`src/rtl/beam_power_trigger.sv`:
```
// -----------------------------------------------------------------------------
// beam_power_trigger
//
// L1 beamformed power trigger on tclk. It forms NBEAMS delay-and-sum beams from
// 8 AGC'd channels (8 samples per clock) and computes the 8-sample power of
// each beam on every clock. Each beam power is compared against two
// independently loadable threshold sets:
//   set 0 : trigger threshold
//   set 1 : subthreshold
// The results go to the clock-crossing stretcher and the scalers.
//
// Ports
//   clk_i            tclk, the only clock
//   rst_n_i          synchronous active-low reset
//   dat_i            dat_i[c][5*s +: 5] = channel c, sample s (s = 0 oldest),
//                    signed 5-bit samples
//   thresh_i         [17:0] value for set 0, [35:18] value for set 1
//   thresh_wr_i      [k] shifts thresh_i[18k +: 18] into shadow chain k
//   thresh_update_i  [k] copies shadow chain k into active set k
//   trigger_o        [k][b] = power of beam b is strictly above active[k][b]
//
// Interface timing
//   There is no handshake. dat_i is consumed on every clock. thresh_wr_i and
//   thresh_update_i are single-cycle strobes: each cycle they are high counts
//   as exactly one action. trigger_o follows the dat_i word captured at edge n
//   at edge n+4, with no stalls and full throughput.
// -----------------------------------------------------------------------------
module beam_power_trigger #(
  parameter int NBEAMS = 2
) (
  input  logic                         clk_i,
  input  logic                         rst_n_i,
  input  logic [7:0][39:0]             dat_i,
  input  logic [35:0]                  thresh_i,
  input  logic [1:0]                   thresh_wr_i,
  input  logic [1:0]                   thresh_update_i,
  output logic [1:0][NBEAMS-1:0]       trigger_o
);

  localparam int NCHAN    = 8;
  localparam int NSAMP    = 8;
  localparam int AGC_BITS = 5;
  localparam int WORD_W   = NSAMP * AGC_BITS;
  localparam int SUM_W    = 8;   // -128..120, the sum of 8 signed 5-bit samples
  localparam int SQ_W     = 15;  // largest square is 128*128 = 16384
  localparam int PWR_W    = 18;  // largest power is 8*16384 = 131072
  localparam int THR_W    = 18;

  localparam logic [THR_W-1:0] THR_RESET = '1;  // above the largest power

  // ---------------------------------------------------------------------------
  // Stage 0: capture the input word and keep the previous word for the delays
  // ---------------------------------------------------------------------------
  logic [NCHAN-1:0][WORD_W-1:0] cur_q;
  logic [NCHAN-1:0][WORD_W-1:0] prev_q;

  // ---------------------------------------------------------------------------
  // Stage 1: beam sums
  // ---------------------------------------------------------------------------
  logic [NBEAMS-1:0][NSAMP-1:0][SUM_W-1:0] beam_d;
  logic [NBEAMS-1:0][NSAMP-1:0][SUM_W-1:0] beam_q;

  // Beam b delays channel c by (b*c) mod 8 samples. A tap that reaches back
  // past sample 0 of the current word comes from the previous word.
  always_comb begin
    logic [SUM_W-1:0]    acc;
    logic [AGC_BITS-1:0] smp;
    int                  d;
    int                  j;
    beam_d = '0;
    acc    = '0;
    smp    = '0;
    d      = 0;
    j      = 0;
    for (int b = 0; b < NBEAMS; b++) begin
      for (int s = 0; s < NSAMP; s++) begin
        acc = '0;
        for (int c = 0; c < NCHAN; c++) begin
          d = (b * c) % NSAMP;
          j = s - d;
          if (j >= 0) begin
            smp = cur_q[c][j*AGC_BITS +: AGC_BITS];
          end else begin
            smp = prev_q[c][(j+NSAMP)*AGC_BITS +: AGC_BITS];
          end
          acc = acc + {{(SUM_W-AGC_BITS){smp[AGC_BITS-1]}}, smp};
        end
        beam_d[b][s] = acc;
      end
    end
  end

  // ---------------------------------------------------------------------------
  // Stage 2: squares
  // ---------------------------------------------------------------------------
  logic [NBEAMS-1:0][NSAMP-1:0][SQ_W-1:0] sq_d;
  logic [NBEAMS-1:0][NSAMP-1:0][SQ_W-1:0] sq_q;

  // Square the magnitude. -128 maps to magnitude 128, which still fits in
  // 8 unsigned bits, and 128*128 fits exactly in the 15-bit product.
  always_comb begin
    logic [SUM_W-1:0] x;
    logic [SUM_W-1:0] mag;
    logic [SQ_W-1:0]  m;
    sq_d = '0;
    x    = '0;
    mag  = '0;
    m    = '0;
    for (int b = 0; b < NBEAMS; b++) begin
      for (int s = 0; s < NSAMP; s++) begin
        x   = beam_q[b][s];
        mag = x[SUM_W-1] ? (~x + 1'b1) : x;
        m   = {{(SQ_W-SUM_W){1'b0}}, mag};
        sq_d[b][s] = m * m;
      end
    end
  end

  // ---------------------------------------------------------------------------
  // Stage 3: power
  // ---------------------------------------------------------------------------
  logic [NBEAMS-1:0][PWR_W-1:0] pwr_d;
  logic [NBEAMS-1:0][PWR_W-1:0] pwr_q;

  always_comb begin
    logic [PWR_W-1:0] acc;
    pwr_d = '0;
    acc   = '0;
    for (int b = 0; b < NBEAMS; b++) begin
      acc = '0;
      for (int s = 0; s < NSAMP; s++) begin
        acc = acc + {{(PWR_W-SQ_W){1'b0}}, sq_q[b][s]};
      end
      pwr_d[b] = acc;
    end
  end

  // ---------------------------------------------------------------------------
  // Thresholds: two shadow chains and two active sets
  // ---------------------------------------------------------------------------
  logic [1:0][NBEAMS-1:0][THR_W-1:0] shadow_q;
  logic [1:0][NBEAMS-1:0][THR_W-1:0] active_q;

  // A write enters at the top entry and shifts the chain toward entry 0, so
  // after NBEAMS writes the first value written belongs to beam 0. An update
  // in the same cycle as a write copies the chain as it was before the shift,
  // because both read the pre-edge shadow values.
  always_ff @(posedge clk_i) begin
    if (!rst_n_i) begin
      shadow_q <= {(2*NBEAMS){THR_RESET}};
      active_q <= {(2*NBEAMS){THR_RESET}};
    end else begin
      for (int k = 0; k < 2; k++) begin
        if (thresh_update_i[k]) begin
          active_q[k] <= shadow_q[k];
        end
        if (thresh_wr_i[k]) begin
          for (int i = 0; i < NBEAMS-1; i++) begin
            shadow_q[k][i] <= shadow_q[k][i+1];
          end
          shadow_q[k][NBEAMS-1] <= thresh_i[k*THR_W +: THR_W];
        end
      end
    end
  end

  // ---------------------------------------------------------------------------
  // Stage 4: compare. Equal power does not fire.
  // ---------------------------------------------------------------------------
  logic [1:0][NBEAMS-1:0] trig_d;

  always_comb begin
    trig_d = '0;
    for (int k = 0; k < 2; k++) begin
      for (int b = 0; b < NBEAMS; b++) begin
        trig_d[k][b] = (pwr_q[b] > active_q[k][b]);
      end
    end
  end

  // ---------------------------------------------------------------------------
  // Datapath registers
  // ---------------------------------------------------------------------------
  always_ff @(posedge clk_i) begin
    if (!rst_n_i) begin
      cur_q     <= '0;
      prev_q    <= '0;
      beam_q    <= '0;
      sq_q      <= '0;
      pwr_q     <= '0;
      trigger_o <= '0;
    end else begin
      cur_q     <= dat_i;
      prev_q    <= cur_q;
      beam_q    <= beam_d;
      sq_q      <= sq_d;
      pwr_q     <= pwr_d;
      trigger_o <= trig_d;
    end
  end

endmodule

```
`config.mk`:
```
export PLATFORM = ihp-sg13g2
export DESIGN_NAME = beam_power_trigger
export DESIGN_NICKNAME = d
export VERILOG_FILES = /design/src/rtl/beam_power_trigger.sv
export SDC_FILE = /design/constraint.sdc
export NUM_CORES = 2
export LEC_CHECK = 0
export ABC_AREA = 1
export BUFFER_PORTS_ARGS = -buffer_cell sg13g2_buf_4
export CORE_MARGIN = 35
export CORE_UTILIZATION = 50
export DETAILED_ROUTE_END_ITERATION = 12
export GPL_ROUTABILITY_DRIVEN = 0
export GPL_TIMING_DRIVEN = 1
export HOLD_SLACK_MARGIN = 0.15
export PLACE_DENSITY_LB_ADDON = 0.05
export SYNTH_ARGS = -nofsm -noshare
export SYNTH_HDL_FRONTEND = slang
export SYNTH_SLANG_ARGS = --single-unit
```
`constraint.sdc`:
```
create_clock -name clk_i -period 2.6 [get_ports clk_i]
set_input_delay 0.52 -clock clk_i [delete_from_list [all_inputs] [get_ports clk_i]]
set_output_delay 0.52 -clock clk_i [all_outputs]
set_load 0.02 [all_outputs]
```
; ---- Word level (Yosys, flattened, before mapping)
; Cells that the tools add are included.
[word_totals]
reg_bits = 1152
latch_bits = 0
ram_bits = 0
romBits = 0
input_bits = 362
elab_cells = 253
n_memories = 0
[op_classes]
addsub = 142
n_mul = 16
div = 0
magnitude_cmp = 4
eq_ne = 0
n_shift = 0
mux = 16
bitwise_logic = 16
reduce_logical = 0
[ops]
columns = cell, count
row1 = 8-bit adder, 64
row2 = 8-bit by 8-bit multiplier with 15-bit output, 16
row3 = 18-bit by 15-bit adder with 18-bit output, 8
row4 = 7-bit by 5-bit adder with 8-bit output, 16
row5 = "8-bit by 1-bit adder with 8-bit output, second input constant", 16
row6 = 8-bit 2-to-1 mux, 16
row7 = 8-bit NOT, 16
row8 = 6-bit by 5-bit adder with 7-bit output, 16
row9 = 5-bit by 5-bit adder with 6-bit output, 16
row10 = 18-bit greater-than comparator, 4
row11 = 17-bit by 15-bit adder with 18-bit output, 2
row12 = 16-bit by 15-bit adder with 17-bit output, 2
row13 = 15-bit by 15-bit adder with 16-bit output, 2

; ---- Depth between registers and ports, before layout
[logic_depth]
word_depth = 7
depth_mapped = 36
depth_no_buf = 35

; ---- Least setup slack after synthesis
; No wires, ideal clock.
[synth_path]
path_type = reg-to-reg
from = reg beam_q[56] (netlist name)
to = reg sq_q[116] (netlist name)
setup_ns = 0.129
arrival_ns = 2.497
path_slack_ns = -0.026
path_stages_with_launch = 31
n_path_buf = 5
period_less_slack_ns = 2.626
cell_sequence = dfrbpq_1 > buf_8 > nor2_2 > nand3_1 > nand2b_2 > nand2b_2 > nand2_1 > xor2_1 > buf_8 > inv_8 > nand2_2 > buf_8 > inv_1 > nand3_1 > nand3_1 > nand2b_2 > nand3_1 > nor2b_2 > xnor2_1 > xor2_1 > xnor2_1 > or2_2 > buf_4 > and2_1 > buf_8 > nand3_1 > nand2_2 > nand2b_2 > nand2_2 > nor2_2 > nor3_1
[synth_via]
elab_chain_cells = 4
[synth_lines]
columns = item, line
row1 = start: declaration, 61  ; logic [NBEAMS-1:0][NSAMP-1:0][SUM_W-1:0] beam_q;
row2 = start signal: assignment, 195  ; beam_q <= beam_d;
row3 = 8-bit NOT, 112  ; mag = x[SUM_W-1] ? (~x + 1'b1) : x;
row4 = 8-bit by 1-bit adder with 8-bit output, 112
row5 = 8-bit 2-to-1 mux (*), 112
row6 = 8-bit by 8-bit multiplier with 15-bit output (*), 114  ; sq_d[b][s] = m * m;
row7 = end signal: assignment, 196  ; sq_q <= sq_d;
row8 = end: declaration, 97  ; logic [NBEAMS-1:0][NSAMP-1:0][SQ_W-1:0] sq_q;
; Mark *: on every way between the ends. The rest lies on a longest branch, timed or not.
; A chain may end at the register's enable or synchronous reset.

; ---- Worst setup path after layout
[layout_path]
from = reg beam_q[49] (netlist name)
to = reg sq_q[104] (netlist name)
; The elaborated chain is that of the path after synthesis.

==> results.toml <==
[cells_and_area]
antenna_cells = 0
seqCellArea_mm2 = 0.0489
drive_above_1_share_pct = 11.6
final_net_count = 14000
area_growth_pct = 25.4
post-route-util_pct = 63.1
multiInputGateArea_mm2 = 0.0745
fill_cells = 14700

[routing]
viasPerCell = 5.34
routedWlPerCell_um = 24.9
drt_iter0_drc = 4186
wl_metal4_um = 19300
drt_first_pass_iters = 5
ant_nets = 0
drc = 0
wl_um = 339000
routed-wl-metal3_um = 148000
wl_metal2_um = 171000
num_vias = 72900

[timing]
rsz0062_at_grt = "true"
setup_viol = 55
hold_viol = 0
slew_violations = 0
fin_crit_sh_pct = 107
fmax_ghz = 0.359
drv_fanout = 1
maxSlewHeadroom_pct = 81.8
fin_crit_ns = 2.78
worstMarginPinSlew_ns = 0.456
fin_tns_setup_ns = -2.64
skew_ns = 0.0235
fin_ws_ns = -0.183

[yosys]
synthCells = 10700
syn_area_mm2 = 0.136
synth_warnings = 1
ys_seq_elements = 996
synthXorXnorAreaFrac_pct = 16.1
synth_compound_area_share_pct = 11.6
yosysSeqAreaShare_pct = 36.0
avgSynthCellArea_um2 = 12.6
synth_comb_area_leader = "simple AND/OR/NAND/NOR gates"
ys_types = 41
synth_mux_area_share_pct = 0.0134
synthSimpleGateAreaFrac_pct = 25.8

[status]
status = "finished with violations"
violations = "max-fanout violations, negative setup slack"

[global_routing]
antenna_found_initial = 5
grt_use_total_pct = 11.7
grt_pass1_wl_um = 477000
grt_pass1_vias = 67900
grt_max_degree = 17
grt-ovfl-total = 0

[cts]
cts_max_level = 5
cts.sinks = 996
cts_buffers = 174
clk_latency_ns = 0.44
root_buffer = "buf_16"
cts_tree = "built"
cts.clk_slew.worst_paths_ns = 0.03
cts_max_path_buffers = 4

[worst_setup_path]
cp_data_required_time_ns = 2.87
end_kind = "flip-flop"
worst_setup_path_start_kind = "flip-flop"
cp_max_fo = 2
crit_slowest_cell = "dfrbpq_2"
crit_arrival_ns = 3.06
slowest_delay_ns = 0.19
crit_path_frequent_cell = "buf_1"
crit_type = "flip-flop to flip-flop"

[floorplanning]
tapCellCount = 0
core-area_mm2 = 0.269
io_pins = 366
die-area_mm2 = 0.349
num_rows = 137
die_w_um = 591
die_y_um = 591
start_util_pct = 50.3

[power]
powerDensity_mw_per_mm2 = 576
p_leak_uw = 7.16
ir_drop_mv = 23.6

[placement]
numPortBuffers = 365
dp_slack_ns = -0.164
post-dp-hpwl_um = 279000

[min_path]
hold_path_class = "primary input to flip-flop"

[run]
drv_cap = 0
## through the flow
step	hold WS [ns]	area (µm²)	std cells	power [µW]
finish	0.260	170000	13600	98000
CTS	0.150	163000	13000	91200
global route	0.151	170000	13600	105000
detailed placement	0.267	150000	12500	74500
floorplan	0.246	143000	11700	64000
global placement	0.263	150000	12500	73500
## metal layers
metal	share of wire (%)	vias up	global-route usage, %
Metal4	5.7	23	0.522
Metal1	-	38400	-
Metal3	44	2120	19.3
Metal5	0.098	-	0.0181
Metal2	50	32300	27.8
## critical path, delay by kind of cell, from the launching register on
family                 cells  cell delay (ns)
buffers and inverters     26             1.94
DFF                        1             0.19
and+or+nand+nor            5             0.51
## kinds of logic (layout without fill, tap and decap cells)
group | count (synthesis) | after routing
other cells | 1 | 996
mux | 1 | 1
xor+xnor | 1506 | 1506
buf+inv | 2226 | 4126
flops | 996 | 996
compound gates | 1693 | 1693
simple gates | 4315 | 4315
## layout by cell type (no fill, tap or decap), drive strengths merged
master and n:
xnor2 781, and2 162, a221oi 18, dfrbpq 996
o21ai 759, and4 1, a21o 54, or4 1
xor2 725, or2 90, nor4 29, buf 2078
nand2b 306, mux2 1, nand3b 20, a22oi 61
tiehi 996, nand3 266, nor2b 338, nand2 1960
dlygate4sd3 252, a21oi 801, nor2 970, and3 12
inv 1796, nor3 137, nand4 23
## sequential cells by signal, indices dropped and copies added (netlist names)
register,cells
shadow_q,72
cur_q,320
sq_q,224
beam_q,128
pwr_q,36
trigger_o,4
prev_q,140
active_q,72
## final timing paths
check,startpoint,endpoint,slack (ns),cells after the start
max reg2reg,beam_q[49],sq_q[104],-0.18,31
min reg2reg,cur_q[188],prev_q[188],0.27,2
min,dat_i[74],cur_q[74],0.26,3
max,beam_q[49],sq_q[104],-0.18,31
## where the power goes
group / total, µW / internal [µW] / switching (µW)
clock: 15000 / 9940 / 5030
sequential: 25600 / 24400 / 1240
combinational: 57400 / 25000 / 32400
total: 98000 / 59300 / 38700
## synthesized netlist by cell type
master,instances,area [µm²]
nand2_1,1865,13500
inv_1,1743,9490
dfrbpq_1,996,48800
nor2_1,887,6440
a21oi_1,795,7210
xnor2_1,781,11300
o21ai_1,759,6890
xor2_1,725,10500
nor2b_1,330,2990
buf_1,292,2120
nand2b_1,276,2500
nand3_1,266,2410
and2_1,162,1470
nor3_1,134,1220
nand2_2,95,1030
or2_1,88,798
nor2_2,83,904
a22oi_1,61,662
a21o_1,54,686
buf_2,52,472
buf_4,52,755
inv_2,41,298
nand2b_2,30,435
buf_8,29,684
nor4_1,28,305
nand4_1,23,250
nand3b_1,20,254
a221oi_1,18,261
and3_1,12,152
inv_4,10,109
nor2b_2,8,102
a21oi_2,6,87.1
buf_16,6,272
nor3_2,3,49.0
or2_2,2,21.8
and4_1,1,14.5
inv_8,1,18.1
mux2_1,1,18.1
nor4_2,1,21.8
or4_1,1,14.5
tiehi,1,7.26
## final cells by class
cell class	instances	share of cell area [%]
inverters	1795	5.91
clock inverters	1	0.00320
tie cells	996	4.25
multi-input cells	7515	43.8
clock buffers	178	4.74
flip-flops and latches	996	28.8
repair buffers	2152	12.5
## repair_timing
action | CTS | global route
hold endpoints to repair | 168 | 84
hold buffers | 168 | 84
setup buffers | 192 | 566
gates resized for setup | 51 | 626
gates cloned | 0 | 0
setup endpoints to repair | 42 | 170
pin swaps | 83 | 600
No activity file was read; power rests on OpenSTA's default activity.
